## src/rtl/arb_front_pkg.sv

```systemverilog
// Shared types and helpers for the arbiter requester front end.
package arb_front_pkg;

  localparam int unsigned MaxAgents = 32;

  function automatic int unsigned id_width(input int unsigned n);
    return (n > 1) ? $clog2(n) : 1;
  endfunction

  typedef struct packed {
    logic spurious;
    logic multi;
  } err_flags_t;

  function automatic int unsigned popcount(input logic [MaxAgents-1:0] v);
    int unsigned c;
    c = 0;
    for (int i = 0; i < int'(MaxAgents); i++) c += 32'(v[i]);
    return c;
  endfunction

  function automatic logic is_onehot(input logic [MaxAgents-1:0] v);
    return popcount(v) == 1;
  endfunction

endpackage

```

## src/rtl/arb_req_front_if.sv

```systemverilog
// Push, arbiter and dispatch signals of arb_req_front.
interface arb_req_front_if #(
  parameter int unsigned NumOfAgents = 4,
  parameter int unsigned DataWidth   = 8
);
  localparam int unsigned IdWidth = arb_front_pkg::id_width(NumOfAgents);

  logic [NumOfAgents-1:0]           push_valid;
  logic [NumOfAgents*DataWidth-1:0] push_data;
  logic [NumOfAgents-1:0]           push_ready;
  logic [NumOfAgents-1:0]           Req;
  logic [NumOfAgents-1:0]           Grant;
  logic                             out_valid;
  logic [DataWidth-1:0]             out_data;
  logic [IdWidth-1:0]               out_agent_id;
  logic                             err_clear;
  logic                             err_spurious_grant;
  logic                             err_multi_grant;

  modport slave (
    input  push_valid, push_data, Grant, err_clear,
    output push_ready, Req, out_valid, out_data, out_agent_id,
           err_spurious_grant, err_multi_grant
  );

  modport master (
    output push_valid, push_data, Grant, err_clear,
    input  push_ready, Req, out_valid, out_data, out_agent_id,
           err_spurious_grant, err_multi_grant
  );
endinterface

```

## src/rtl/arb_req_front_agent_fifo.sv

```systemverilog
// Per-agent synchronous FIFO; head is visible combinationally from the read pointer.
module agent_fifo #(
  parameter int unsigned DataWidth = 8,
  parameter int unsigned FifoDepth = 4
) (
  input  logic                       clk,
  input  logic                       rstb,
  input  logic                       push,
  input  logic [DataWidth-1:0]       push_data,
  input  logic                       pop,
  output logic [DataWidth-1:0]       head,
  output logic [$clog2(FifoDepth):0] count,
  output logic                       full,
  output logic                       empty
);
  localparam int unsigned PtrWidth = $clog2(FifoDepth);
  localparam int unsigned CntWidth = PtrWidth + 1;

  logic [DataWidth-1:0] mem [FifoDepth];
  logic [PtrWidth-1:0]  wr_ptr;
  logic [PtrWidth-1:0]  rd_ptr;
  logic                 push_ok;
  logic                 pop_ok;

  assign full    = (count == CntWidth'(FifoDepth));
  assign empty   = (count == '0);
  assign push_ok = push & ~full;
  assign pop_ok  = pop & ~empty;
  assign head    = mem[rd_ptr];

  // Pointers wrap naturally because FifoDepth is a power of two.
  always_ff @(posedge clk or negedge rstb) begin
    if (!rstb) begin
      wr_ptr <= '0;
      rd_ptr <= '0;
      count  <= '0;
    end else begin
      if (push_ok) wr_ptr <= wr_ptr + PtrWidth'(1);
      if (pop_ok)  rd_ptr <= rd_ptr + PtrWidth'(1);
      count <= count + CntWidth'(push_ok) - CntWidth'(pop_ok);
    end
  end

  always_ff @(posedge clk) begin
    if (push_ok) mem[wr_ptr] <= push_data;
  end

endmodule

```

## src/rtl/arb_req_front.sv

```systemverilog
// Requester front end: per-agent FIFOs, request decode, grant policing and dispatch register.
module arb_req_front
  import arb_front_pkg::*;
#(
  parameter int unsigned NumOfAgents = 4,
  parameter int unsigned DataWidth   = 8,
  parameter int unsigned FifoDepth   = 4
) (
  input logic           clk,
  input logic           rstb,
  arb_req_front_if.slave bus
);
  localparam int unsigned IdWidth  = id_width(NumOfAgents);
  localparam int unsigned CntWidth = $clog2(FifoDepth) + 1;

  logic [DataWidth-1:0]   head  [NumOfAgents];
  logic [CntWidth-1:0]    count [NumOfAgents];
  logic [NumOfAgents-1:0] full;
  logic [NumOfAgents-1:0] empty;
  logic [NumOfAgents-1:0] pop;
  logic [NumOfAgents-1:0] req;
  logic [NumOfAgents-1:0] ready;
  logic                   grant_onehot;
  logic                   multi_c;
  logic                   spurious_c;
  logic                   sel_valid;
  logic [DataWidth-1:0]   sel_data;
  logic [IdWidth-1:0]     sel_id;
  logic                   out_valid_q;
  logic [DataWidth-1:0]   out_data_q;
  logic [IdWidth-1:0]     out_id_q;
  err_flags_t             err_q;

  for (genvar g = 0; g < int'(NumOfAgents); g++) begin : g_fifo
    agent_fifo #(
      .DataWidth (DataWidth),
      .FifoDepth (FifoDepth)
    ) u_fifo (
      .clk       (clk),
      .rstb      (rstb),
      .push      (bus.push_valid[g]),
      .push_data (bus.push_data[g*DataWidth +: DataWidth]),
      .pop       (pop[g]),
      .head      (head[g]),
      .count     (count[g]),
      .full      (full[g]),
      .empty     (empty[g])
    );
  end

  // Request/ready are pure decodes of registered FIFO state.
  always_comb begin
    req   = '0;
    ready = '0;
    for (int i = 0; i < int'(NumOfAgents); i++) begin
      req[i]   = (count[i] != '0);
      ready[i] = ~full[i];
    end
  end

  // A multi-bit grant pops nothing; a grant to an empty agent pops nothing.
  assign grant_onehot = is_onehot(MaxAgents'(bus.Grant));
  assign multi_c      = popcount(MaxAgents'(bus.Grant)) > 1;
  assign spurious_c   = |(bus.Grant & ~req);
  assign pop          = grant_onehot ? (bus.Grant & ~empty) : '0;

  always_comb begin
    sel_valid = |pop;
    sel_data  = '0;
    sel_id    = '0;
    for (int i = 0; i < int'(NumOfAgents); i++) begin
      if (pop[i]) begin
        sel_data = head[i];
        sel_id   = IdWidth'(i);
      end
    end
  end

  // New errors take priority over a same-cycle clear.
  always_ff @(posedge clk or negedge rstb) begin
    if (!rstb) begin
      out_valid_q <= 1'b0;
      out_data_q  <= '0;
      out_id_q    <= '0;
      err_q       <= '0;
    end else begin
      out_valid_q <= sel_valid;
      if (sel_valid) begin
        out_data_q <= sel_data;
        out_id_q   <= sel_id;
      end
      err_q.spurious <= (err_q.spurious & ~bus.err_clear) | spurious_c;
      err_q.multi    <= (err_q.multi & ~bus.err_clear) | multi_c;
    end
  end

  assign bus.Req                = req;
  assign bus.push_ready         = ready;
  assign bus.out_valid          = out_valid_q;
  assign bus.out_data           = out_data_q;
  assign bus.out_agent_id       = out_id_q;
  assign bus.err_spurious_grant = err_q.spurious;
  assign bus.err_multi_grant    = err_q.multi;

endmodule

```

## src/flat_wrapper.sv

```systemverilog
// flat-port wrapper written by rule: the top's interface ports become plain ports
module arb_req_front_flat import arb_front_pkg::*;
#(
  parameter int unsigned NumOfAgents = 4,
  parameter int unsigned DataWidth   = 8,
  parameter int unsigned FifoDepth   = 4
)
  (clk, rstb, bus_push_valid, bus_push_data, bus_Grant, bus_err_clear, bus_push_ready, bus_Req, bus_out_valid, bus_out_data, bus_out_agent_id, bus_err_spurious_grant, bus_err_multi_grant);
  arb_req_front_if #(.NumOfAgents(NumOfAgents), .DataWidth(DataWidth)) bus_i ();
  input logic clk;
  input logic rstb;
  input wire logic [$bits(bus_i.push_valid)-1:0] bus_push_valid;
  input wire logic [$bits(bus_i.push_data)-1:0] bus_push_data;
  input wire logic [$bits(bus_i.Grant)-1:0] bus_Grant;
  input wire logic [$bits(bus_i.err_clear)-1:0] bus_err_clear;
  output wire logic [$bits(bus_i.push_ready)-1:0] bus_push_ready;
  output wire logic [$bits(bus_i.Req)-1:0] bus_Req;
  output wire logic [$bits(bus_i.out_valid)-1:0] bus_out_valid;
  output wire logic [$bits(bus_i.out_data)-1:0] bus_out_data;
  output wire logic [$bits(bus_i.out_agent_id)-1:0] bus_out_agent_id;
  output wire logic [$bits(bus_i.err_spurious_grant)-1:0] bus_err_spurious_grant;
  output wire logic [$bits(bus_i.err_multi_grant)-1:0] bus_err_multi_grant;
  assign bus_i.push_valid = bus_push_valid;
  assign bus_i.push_data = bus_push_data;
  assign bus_i.Grant = bus_Grant;
  assign bus_i.err_clear = bus_err_clear;
  assign bus_push_ready = bus_i.push_ready;
  assign bus_Req = bus_i.Req;
  assign bus_out_valid = bus_i.out_valid;
  assign bus_out_data = bus_i.out_data;
  assign bus_out_agent_id = bus_i.out_agent_id;
  assign bus_err_spurious_grant = bus_i.err_spurious_grant;
  assign bus_err_multi_grant = bus_i.err_multi_grant;
  arb_req_front #(.NumOfAgents(NumOfAgents), .DataWidth(DataWidth), .FifoDepth(FifoDepth)) u_core (.clk(clk), .rstb(rstb), .bus(bus_i));
endmodule
```

## config.mk

```make
export PLATFORM = ihp-sg13g2
export DESIGN_NAME = arb_req_front_flat
export DESIGN_NICKNAME = d
export VERILOG_FILES = /design/src/rtl/arb_front_pkg.sv /design/src/rtl/arb_req_front_if.sv /design/src/rtl/arb_req_front_agent_fifo.sv /design/src/rtl/arb_req_front.sv /design/src/flat_wrapper.sv
export SDC_FILE = /design/constraint.sdc
export NUM_CORES = 1
export LEC_CHECK = 0
export ABC_AREA = 1
export ABC_CLOCK_PERIOD_IN_PS = 1150
export BUFFER_PORTS_ARGS = -buffer_cell sg13g2_buf_2
export CELL_PAD_IN_SITES_DETAIL_PLACEMENT = 1
export CELL_PAD_IN_SITES_GLOBAL_PLACEMENT = 1
export CORE_UTILIZATION = 43
export DETAILED_ROUTE_END_ITERATION = 8
export PLACE_DENSITY_LB_ADDON = 0.12
export SYNTH_ARGS = -nofsm -noshare
export SYNTH_HDL_FRONTEND = slang
export SYNTH_SLANG_ARGS = --single-unit
```

## constraint.sdc

```tcl
create_clock -name clk -period 1.15 [get_ports clk]
set_input_delay 0.2875 -clock clk [delete_from_list [all_inputs] [get_ports clk]]
set_output_delay 0.2875 -clock clk [all_outputs]
set_load 0.05 [all_outputs]
```

==> out/metrics.csv, run 1 <==
stage,metric,value,unit
timing,slew_viol_final,0,
yosys,synth.distinct_cells,30,
route,drtIter0Drc,262,
cells_and_area,fill_cells,2250,
timing,min_period_over_period,108,%
floorplanning,row_count,48,
route,vias,7090,
floorplanning,die_height,221,um
cells_and_area,multiInputGateArea,5770,um2
clock_network,clk_path_buf_depth,3,
floorplanning,start_util,44.3,%
timing,slew_headroom,89.8,%
status,failed_checks,"max-fanout violations, negative setup slack",
floorplanning,nWellTaps,0,
floorplanning,die_area,49000,um2
cells_and_area,num_antenna_cells,0,
timing,fmax,806,MHz
timing,worst-slew-pin-transition,0.256,ns
cells_and_area,syn2layout_area_growth,34.3,%
yosys,ys_seq_area_share,55.4,%
clock_network,clk_pin_slew_worst_paths,0.03,ns
route,wirelength,31200,um
clock_network,cts_root_buf,buf_8,
yosys,synth_warnings,1,
clock_network,cts_htree_levels,5,
placed_design,gp_congestion,0.464,
setup_path,cp.arrival,0.95,ns
placed_design,dpl.hpwl,22700,um
floorplanning,core,33700,um2
global_routing,grt_pass1_wl,48800,um
timing,fin_skew,0.00574,ns
yosys,synthFlopType,dfrbpq_1,
placed_design,pre_cts_ws,-0.398,ns
flow_run,max-cap-violations,0,
placed_design,postPlaceCellArea,17500,um2
route,drc,0,
status,status,"finished, violations left",
cells_and_area,seqCellArea,8290,um2
route,drt-pass1-iter-count,4,
setup_path,worst-path-max-fanout,3,
pwr,p_leak,852,nW
clock_network,cts_tree,built,
pwr,peakVddDrop,72700,uV
floorplanning,io_pins,64,
timing,finalHoldViolations,0,
setup_path,crit_path_start_kind,flop,
yosys,ys_ff_latch,169,
cells_and_area,drive_gt1_share,24.5,%
setup_path,crit_type,flop to primary output,
timing,rsz0062_at_grt,true,
global_routing,grt_overflow,0,
global_routing,antenna_found_initial,0,
placed_design,portBuffers,63,
timing,setup_viol,17,
route,postRouteAntennaNets,0,
setup_path,worst_setup_path_end_kind,primary output,
yosys,synthMuxAreaShare,0.364,%
global_routing,grtUsageTotal,8.49,%
yosys,syn_area,14900,um2
yosys,synth_xor_area_share,2.23,%
clock_network,cts_buffers,49,
clock_network,clkLatencyLatePin,0.37,ns
clock_network,cts_sinks,169,
timing,finalWorstSetupSlack,-0.0910,ns
timing,period_minus_slack,1.24,ns
min_path,hold_class,input port to flop,
yosys,avgSynthCellArea,15.7,um2
pwr,power_density,1350,nW/um2
setup_path,crit_required,0.86,ns
floorplanning,die_w,221,um
cells_and_area,fin_area,20100,um2
yosys,synth_comb_area_leader,simple AND/OR/NAND/NOR gates,
global_routing,grt_max_degree,17,
timing,drv_fanout,1,
route,via_per_inst,5.23,
global_routing,grt_pass1_vias,7591,
cells_and_area,nNetsFinal,1390,
yosys,yosys.area_share.simple,21.0,%
route,drt-wirelength-per-cell,23.0,um
yosys,synthCells,952,
yosys,synth-compound-area-share,13.3,%
[sequential cells by signal, summed over array words and instances, names as in the netlist]
register	count
u_core.bus.out_data	8
u_core.g_fifo.u_fifo.wr_ptr	8
u_core.bus.err_spurious_grant	1
u_core.g_fifo.u_fifo.rd_ptr	8
u_core.bus.out_agent_id	2
u_core.g_fifo.u_fifo.mem	128
u_core.bus.out_valid	1
u_core.g_fifo.u_fifo.count	12
u_core.bus.err_multi_grant	1
[per-layer routing]
metal	wire length [um]	vias to the layer above	GRT usage, %
Metal1	-	3884	-
Metal2	18000	3156	21.5
Metal3	13000	50	13.2
Metal4	233	0	0.0448
Metal5	0	-	0
[cells in the mapped netlist, types with 16 or more instances]
master | n | area (um2)
a22oi_1 | 26 | 282
a21oi_1 | 37 | 336
nand2b_1 | 33 | 299
o21ai_1 | 145 | 1320
dfrbpq_1 | 169 | 8280
nand2_1 | 157 | 1140
nor3_1 | 16 | 145
nor2_1 | 67 | 486
nand3_1 | 44 | 399
buf_2 | 23 | 209
inv_1 | 116 | 631
nand2_2 | 24 | 261
[what timing repair did]
| action | CTS | global route |
|---|---|---|
| gates resized for setup | 37 | 69 |
| pin swaps | 14 | 42 |
| setup endpoints to repair | 18 | 132 |
| setup buffers | 24 | 46 |
| hold endpoints to repair | 0 | 0 |
| hold buffers | 0 | 0 |
[critical path: stages, from the launching register on]
cell and delay [ns]:
dfrbpq_2 0.19, inv_4 0.03, nand3b_1 0.14, buf_2 0.13, buf_8 0.09
[where the power goes]
group / internal (mW) / total [mW] / switching (mW)
clock network: 4.16 / 6.15 / 1.99
logic: 3.54 / 8.09 / 4.55
registers: 11.8 / 12.8 / 1.08
[through the flow]
stage	utilization (%)	hold slack (ns)	TNS (ns)	std cells	power [mW]
2_1_floorplan	-	0.260	-11.21	1079	17.6
3_3_place_gp	51.8	0.271	-6.98	1232	19.7
3_5_place_dp	51.8	0.275	-8.75	1232	20.0
4_1_cts	57.5	0.0850	-0.429	1314	26.6
5_1_grt	59.6	0.0717	-7.06	1355	28.6
6_report	59.6	0.104	-0.575	1355	27.1
[layout by cell type, fill, tap and decap left out, drive strengths merged]
| cell type | n |
|---|---|
| buf | 311 |
| nand2 | 181 |
| dfrbpq | 169 |
| o21ai | 145 |
| inv | 133 |
| tiehi | 128 |
| nor2 | 72 |
| nand3 | 44 |
| a21oi | 41 |
| nand2b | 33 |
| a22oi | 26 |
| nor3 | 20 |
| xnor2 | 15 |
| nor2b | 15 |
| xor2 | 8 |
| nand4 | 5 |
| mux2 | 3 |
| and2 | 3 |
| nand3b | 2 |
| or4 | 1 |
[cell type report]
class	instances	share of cell area, %
inverter	124	3.61
clock inverter	9	0.244
sequential	169	41.3
multi-input combinational	614	28.8
clock buffer	50	7.53
tie	128	4.63
timing repair buffer	261	13.9
[cell families (layout without fill, tap and decap cells)]
family	after synthesis	in the layout
compound gates	212	212
xor+xnor	23	23
buf+inv	168	444
flops	169	169
mux	3	3
other cells	1	128
simple gates	376	376
[path summary, 6_finish.rpt]
check	slack, ns	depth (start not counted)	startpoint	endpoint
hold reg to reg	0.28	1	u_core.g_fifo[3].u_fifo.wr_ptr[0]	u_core.g_fifo[3].u_fifo.wr_ptr[0]
setup reg to reg	-0.03	10	u_core.g_fifo[2].u_fifo.count[1]	u_core.g_fifo[2].u_fifo.count[2]
max in group asynchronous	0.71	3	rstb	u_core.g_fifo[0].u_fifo.rd_ptr[0]
setup / recovery	-0.09	4	u_core.g_fifo[0].u_fifo.count[1]	bus_Req[0]
min in group asynchronous	0.16	1	rstb	u_core.g_fifo[3].u_fifo.rd_ptr[1]
hold / removal	0.10	2	bus_err_clear	u_core.bus.err_multi_grant
Note: power is estimated with default switching activity, not from simulation.
==> run 2, diff against run 1 <==
--- a/config.mk
+++ b/config.mk
@@ -5,12 +5,11 @@
 export SDC_FILE = /design/constraint.sdc
 export NUM_CORES = 1
 export LEC_CHECK = 0
-export ABC_AREA = 1
 export ABC_CLOCK_PERIOD_IN_PS = 1150
 export BUFFER_PORTS_ARGS = -buffer_cell sg13g2_buf_2
 export CELL_PAD_IN_SITES_DETAIL_PLACEMENT = 1
 export CELL_PAD_IN_SITES_GLOBAL_PLACEMENT = 1
-export CORE_UTILIZATION = 43
+export CORE_UTILIZATION = 46
 export DETAILED_ROUTE_END_ITERATION = 8
 export PLACE_DENSITY_LB_ADDON = 0.12
 export SYNTH_ARGS = -nofsm -noshare
==> out/metrics.csv, run 2 <==
stage,metric,value,unit
setup_path,crit_required,1.40,ns
yosys,synth_warnings,1,
timing,slew_headroom,88.6,%
route,via_per_inst,5.86,
cells_and_area,num_antenna_cells,0,
setup_path,worst-path-max-fanout,7,
cells_and_area,reg.largest.list,"u_core.g_fifo.u_fifo.mem x128, u_core.g_fifo.u_fifo.count x12",
yosys,avgSynthCellArea,25.9,um2
setup_path,cp.arrival,1.47,ns
pwr,power_density,1490,nW/um2
placed_design,portBuffers,63,
cells_and_area,fill_cells,1739,
clock_network,hold_buffers,0,
cells_and_area,drive_gt1_share,23.3,%
clock_network,cts_sinks,169,
yosys,synth.distinct_cells,34,
yosys,synthTopCellsByArea,"dfrbpq_1, mux2_1, mux4_1",
pwr,power,27.4,mW
cells_and_area,layout_common_cells,"dfrbpq_1, mux2_1, tiehi",
timing,fmax,820,MHz
cells_and_area,finalNonFillerCells,872,
clock_network,cts_root_buf,buf_8,
placed_design,dpl.hpwl,20100,um
timing,worst-slew-pin-transition,0.285,ns
pwr,peakVddDrop,12200,uV
yosys,ys_seq_area_share,57.6,%
cells_and_area,nNetsFinal,908,
clock_network,cts_buffers,49,
timing,finalHoldViolations,0,
min_path,hold_class,input port to flop,
clock_network,clk_pin_slew_worst_paths,0.03,ns
yosys,synthFlopType,dfrbpq_1,
route,drt-wirelength-per-cell,31.8,um
route,wirelength,27700,um
yosys,ys_ff_latch,169,
global_routing,grt_pass1_vias,5810,
route,drc,0,
yosys,synthCells,554,
pwr,switching_share,23.4,%
pwr,seqPwrFrac,48.3,%
floorplanning,row_count,46,
yosys,yosysMostFrequentCell,dfrbpq_1,
cells_and_area,fin_util,60.2,%
floorplanning,die_area,44800,um2
timing,fin_skew,0.00755,ns
floorplanning,die_height,212,um
cells_and_area,top_register,u_core.g_fifo.u_fifo.mem,
floorplanning,io_pins,64,
pwr,power_frac_clock,22.3,%
global_routing,grtUsageTotal,8.35,%
global_routing,antenna_found_initial,0,
timing,period_minus_slack,1.22,ns
status,failed_checks,"max-fanout violations, negative setup slack",
setup_path,rrSetupSlack,-0.07,ns
timing,slew_viol_final,0,
floorplanning,core,30600,um2
route,drtIter0Drc,216,
placed_design,gp_congestion,0.472,
timing,rsz0062_at_grt,true,
global_routing,grt_overflow,0,
placed_design,post-place-cells,793,
cells_and_area,final_common_cell,dfrbpq_1,
pwr,intPower,21.0,mW
cells_and_area,largest_reg_flops,128,
pwr,power_switching,6.42,mW
clock_network,clkLatencyLatePin,0.37,ns
route,vias,5107,
timing,finalWorstSetupSlack,-0.0701,ns
pwr,combPwrFrac,29.4,%
route,drt-pass1-iter-count,4,
setup_path,worst_setup_path_end_kind,flop,
timing,min_period_over_period,106,%
yosys,syn_area,14400,um2
floorplanning,nWellTaps,0,
status,status,"finished, violations left",
floorplanning,die_w,212,um
clock_network,cts_tree,built,
setup_path,crit_type,flop to flop,
floorplanning,start_util,46.9,%
clock_network,cts_htree_levels,5,
flow_run,max-cap-violations,0,
yosys,synth_top_area_cell,dfrbpq_1,
pwr,p_leak,837,nW
yosys,netlist_top_cells_count,"dfrbpq_1, mux2_1, mux4_1",
global_routing,grt_pass1_wl,42300,um
setup_path,crit_path_start_kind,flop,
global_routing,grt_max_degree,17,
timing,setup_viol,13,
timing,drv_fanout,1,
cells_and_area,syn2layout_area_growth,28.4,%
yosys,synth_top_area_share,57.6,%
timing,whs,0.131,ns
clock_network,clk_path_buf_depth,3,
route,postRouteAntennaNets,0,
run 2: cell count changes after synthesis, moves of 32 or more:
cell	before	now
o21ai_1	145	3
a21oi_1	37	3
nand2_1	157	20
nor2_1	67	12
mux4_1	0	32
mux2_1	3	138
inv_1	116	11
run 2: worst max-delay path, stage by stage (launching register included):
cell,delay [ns]
dfrbpq_2,0.19
or3_1,0.17
buf_1,0.09
and2_2,0.12
nor4_2,0.14
a21o_2,0.14
buf_8,0.10
mux2_1,0.16
run 2: what timing repair did:
item,4_1_cts,5_1_grt
pin swaps,5,16
setup buffers,9,14
gates resized for setup,37,26
setup endpoints to repair,10,23
run 2: worst paths after layout:
path | start | end | depth (start not counted)
setup / recovery | u_core.g_fifo[3].u_fifo.count[1] | u_core.bus.out_data[2] | 7
min in group asynchronous | rstb | u_core.g_fifo[1].u_fifo.count[2] | 1
hold / removal | bus_push_data[6] | u_core.g_fifo[0].u_fifo.mem[3][6] | 2
hold reg to reg | u_core.g_fifo[3].u_fifo.rd_ptr[1] | u_core.g_fifo[3].u_fifo.rd_ptr[1] | 1
max in group asynchronous | rstb | u_core.g_fifo[0].u_fifo.wr_ptr[0] | 2
setup reg to reg | u_core.g_fifo[3].u_fifo.count[1] | u_core.bus.out_data[2] | 7
run 2: cells by family (layout without fill, tap and decap cells):
logic type                after synthesis  count (layout)  share of synthesized area (%)
muxes                                 172             172                           26.2
AOI/OAI and AO/OA                      35              35                           2.76
and+or+nand+nor                        89              89                           5.75
DFF                                   169             169                           57.6
xor gates and xnor gates               29              29                           2.93
other                                   1             128                         0.0505
buffers and inverters                  59             250                           4.66
run 2: stage by stage:
step | TNS [ns] | worst slack [ns] | cell area [um2]
final | -0.632 | -0.0701 | 18400
after global routing | -1.49 | -0.114 | 18400
after CTS | -0.338 | -0.0812 | 18200
after detailed placement | -2.21 | -0.134 | 16400
after global placement | -0.985 | -0.0754 | 16400
after floorplan | -0.751 | -0.0965 | 15300
run 2: layout make-up:
type,instances,area (um2),area share (%)
Sequential cell,169,8300,45.0
Multi-Input combinational cell,325,5470,29.7
Timing Repair Buffer,181,2130,11.5
Tie cell,128,929,5.04
Clock inverter,9,49.0,0.266
Clock buffer,49,1500,8.16
Inverter,11,59.9,0.325
run 2: layer usage:
metal   vias to the layer above  GRT usage [%]  routed length [um]
Metal2                     2367           22.6               16400
Metal3                       68           12.0               10900
Metal4                        0              0                 465
Metal1                     2672              -                   -
Metal5                        -              0                   0
run 2: power groups by stage:
| stage | registers (mW) | logic (mW) | clock network [mW] |
|---|---|---|---|
| floorplan | 13.1 | 5.46 | 0 |
| global placement | 13.1 | 7.32 | 0 |
| detailed placement | 13.3 | 7.54 | 0 |
| CTS | 13.3 | 7.91 | 6.17 |
| global route | 13.5 | 8.64 | 6.44 |
| finish | 13.2 | 8.06 | 6.09 |
==> run 3, diff against run 2 <==
--- a/config.mk
+++ b/config.mk
@@ -12,6 +12,7 @@
 export CORE_UTILIZATION = 46
 export DETAILED_ROUTE_END_ITERATION = 8
 export PLACE_DENSITY_LB_ADDON = 0.12
+export SKIP_LAST_GASP = 1
 export SYNTH_ARGS = -nofsm -noshare
 export SYNTH_HDL_FRONTEND = slang
 export SYNTH_SLANG_ARGS = --single-unit
==> out/metrics.csv, run 3 (synthesized netlist as in run 2, its figures left out) <==
stage,metric,value,unit
status,status,"finished, violations left",
status,failed_checks,"max-fanout violations, negative setup slack",
cells_and_area,num_antenna_cells,0,
route,wirelength,27700,um
cells_and_area,finalNonFillerCells,872,
setup_path,crit_path_start_kind,flop,
pwr,power_frac_clock,22.2,%
cells_and_area,fin_area,18400,um2
clock_network,clk_pin_slew_worst_paths,0.03,ns
floorplanning,core,30600,um2
placed_design,postPlaceCellArea,16400,um2
setup_path,crit_type,flop to flop,
floorplanning,die_w,212,um
timing,worst-slew-pin-transition,0.280,ns
route,vias,5115,
cells_and_area,nNetsFinal,908,
cells_and_area,layout_common_cells,"dfrbpq_1, mux2_1, tiehi",
floorplanning,die_area,44800,um2
cells_and_area,reg.largest.list,"u_core.g_fifo.u_fifo.mem x128, u_core.g_fifo.u_fifo.count x12",
floorplanning,start_util,46.9,%
route,drc,0,
route,drt-pass1-iter-count,4,
timing,slew_headroom,88.9,%
route,drtIter0Drc,217,
placed_design,portBuffers,63,
cells_and_area,top_register,u_core.g_fifo.u_fifo.mem,
timing,min_period_over_period,107,%
setup_path,crit_required,1.40,ns
route,wl_metal3,10900,um
placed_design,gp_congestion,0.472,
timing,rsz0062_at_grt,true,
placed_design,dpl.hpwl,20100,um
cells_and_area,syn2layout_area_growth,28.2,%
pwr,power_switching,6.40,mW
floorplanning,io_pins,64,
setup_path,cp.arrival,1.48,ns
timing,period_minus_slack,1.23,ns
clock_network,clk_path_buf_depth,3,
pwr,intPower,21.0,mW
global_routing,grtUsageTotal,8.35,%
cells_and_area,fill_cells,1742,
timing,finalHoldViolations,0,
timing,slew_viol_final,0,
route,route.layer.metal2.wl,16500,um
pwr,p_leak,837,nW
route,drt-wirelength-per-cell,31.8,um
route,wl_metal4,371,um
clock_network,cts_htree_levels,5,
clock_network,cts_root_buf,buf_8,
timing,fin_skew,0.00612,ns
clock_network,cts_sinks,169,
timing,finalWorstSetupSlack,-0.0766,ns
clock_network,cts_tree,built,
route,via_per_inst,5.87,
placed_design,post-place-cells,793,
floorplanning,row_count,46,
cells_and_area,largest_reg_flops,128,
floorplanning,nWellTaps,0,
clock_network,hold_buffers,0,
flow_run,max-cap-violations,0,
pwr,combPwrFrac,29.4,%
timing,drv_fanout,1,
min_path,hold_class,input port to flop,
pwr,power_density,1490,nW/um2
pwr,switching_share,23.4,%
cells_and_area,final_common_cell,dfrbpq_1,
global_routing,grt_pass1_wl,42300,um
pwr,seqPwrFrac,48.3,%
clock_network,cts_buffers,49,
setup_path,worst_setup_path_end_kind,flop,
global_routing,grt_pass1_vias,5809,
floorplanning,die_height,212,um
route,postRouteAntennaNets,0,
timing,fmax,815,MHz
pwr,peakVddDrop,12200,uV
timing,setup_viol,15,
global_routing,grt_max_degree,17,
clock_network,clkLatencyLatePin,0.37,ns
global_routing,grt_overflow,0,
setup_path,worst-path-max-fanout,7,
global_routing,antenna_found_initial,0,
cells_and_area,drive_gt1_share,22.4,%
-- run 3: changes by cell type in the layout (fill, tap and decap cells not counted), moves of 2 or more --
cell | before | now
dfrbpq_2 | 9 | 7
buf_8 | 69 | 67
nor3_1 | 8 | 10
nor3_2 | 4 | 2
buf_2 | 72 | 70
dfrbpq_1 | 160 | 162
buf_1 | 64 | 66
-- run 3: final cells by class --
cell class	count	area [um2]	share of cell area [%]
tie cells	128	929	5.04
multi-input cells	325	5450	29.6
flip-flops and latches	169	8290	45.0
clock buffers	49	1500	8.17
clock inverters	9	49.0	0.266
inverters	11	59.9	0.325
repair buffers	181	2140	11.6
-- run 3: worst paths after layout --
check | depth (start not counted) | start | slack [ns] | endpoint
max in group asynchronous | 2 | rstb | 0.66 | u_core.g_fifo[0].u_fifo.wr_ptr[0]
worst max-delay path | 7 | u_core.g_fifo[3].u_fifo.count[1] | -0.08 | u_core.bus.out_data[2]
min in group asynchronous | 1 | rstb | 0.16 | u_core.bus.out_agent_id[0]
worst max register to register | 7 | u_core.g_fifo[3].u_fifo.count[1] | -0.08 | u_core.bus.out_data[2]
worst min-delay path | 2 | bus_push_data[6] | 0.13 | u_core.g_fifo[0].u_fifo.mem[3][6]
worst min register to register | 2 | u_core.bus.err_multi_grant | 0.31 | u_core.bus.err_multi_grant
-- run 3: what timing repair did --
item / 4_1_cts / 5_1_grt
setup buffers: 9 / 14
setup endpoints to repair: 10 / 23
gates resized for setup: 36 / 19
pin swaps: 4 / 15
-- run 3: power groups by stage --
stage	sequential (mW)	combinational [mW]	clock, mW
2_1_floorplan	13.1	5.46	0
3_3_place_gp	13.1	7.32	0
3_5_place_dp	13.3	7.54	0
4_1_cts	13.3	7.91	6.17
5_1_grt	13.5	8.64	6.44
6_report	13.2	8.06	6.09
-- run 3: critical path: stages (launching register included) --
cell	delay, ns
dfrbpq_2	0.19
or3_1	0.17
buf_1	0.09
and2_2	0.13
nor4_2	0.14
a21o_2	0.14
buf_8	0.09
mux2_1	0.16
-- run 3: per-stage QoR --
| stage | util [%] | total power [mW] | setup slack, ns | hold slack [ns] | setup TNS, ns |
|---|---|---|---|---|---|
| after floorplan | - | 18.5 | -0.0965 | 0.282 | -0.751 |
| after global placement | 53.5 | 20.5 | -0.0754 | 0.286 | -0.985 |
| after detailed placement | 53.5 | 20.8 | -0.134 | 0.294 | -2.21 |
| after CTS | 59.4 | 27.3 | -0.0812 | 0.102 | -0.372 |
| after global routing | 60.1 | 28.6 | -0.127 | 0.0986 | -2.15 |
| final | 60.1 | 27.4 | -0.0766 | 0.131 | -0.658 |
-- run 3: per-layer routing --
layer	share of wire [%]	vias to the layer above	track usage, %
Metal3	39	64	12.0
Metal4	1.3	0	0
Metal5	0	-	0
Metal1	-	2667	-
Metal2	59	2384	22.6
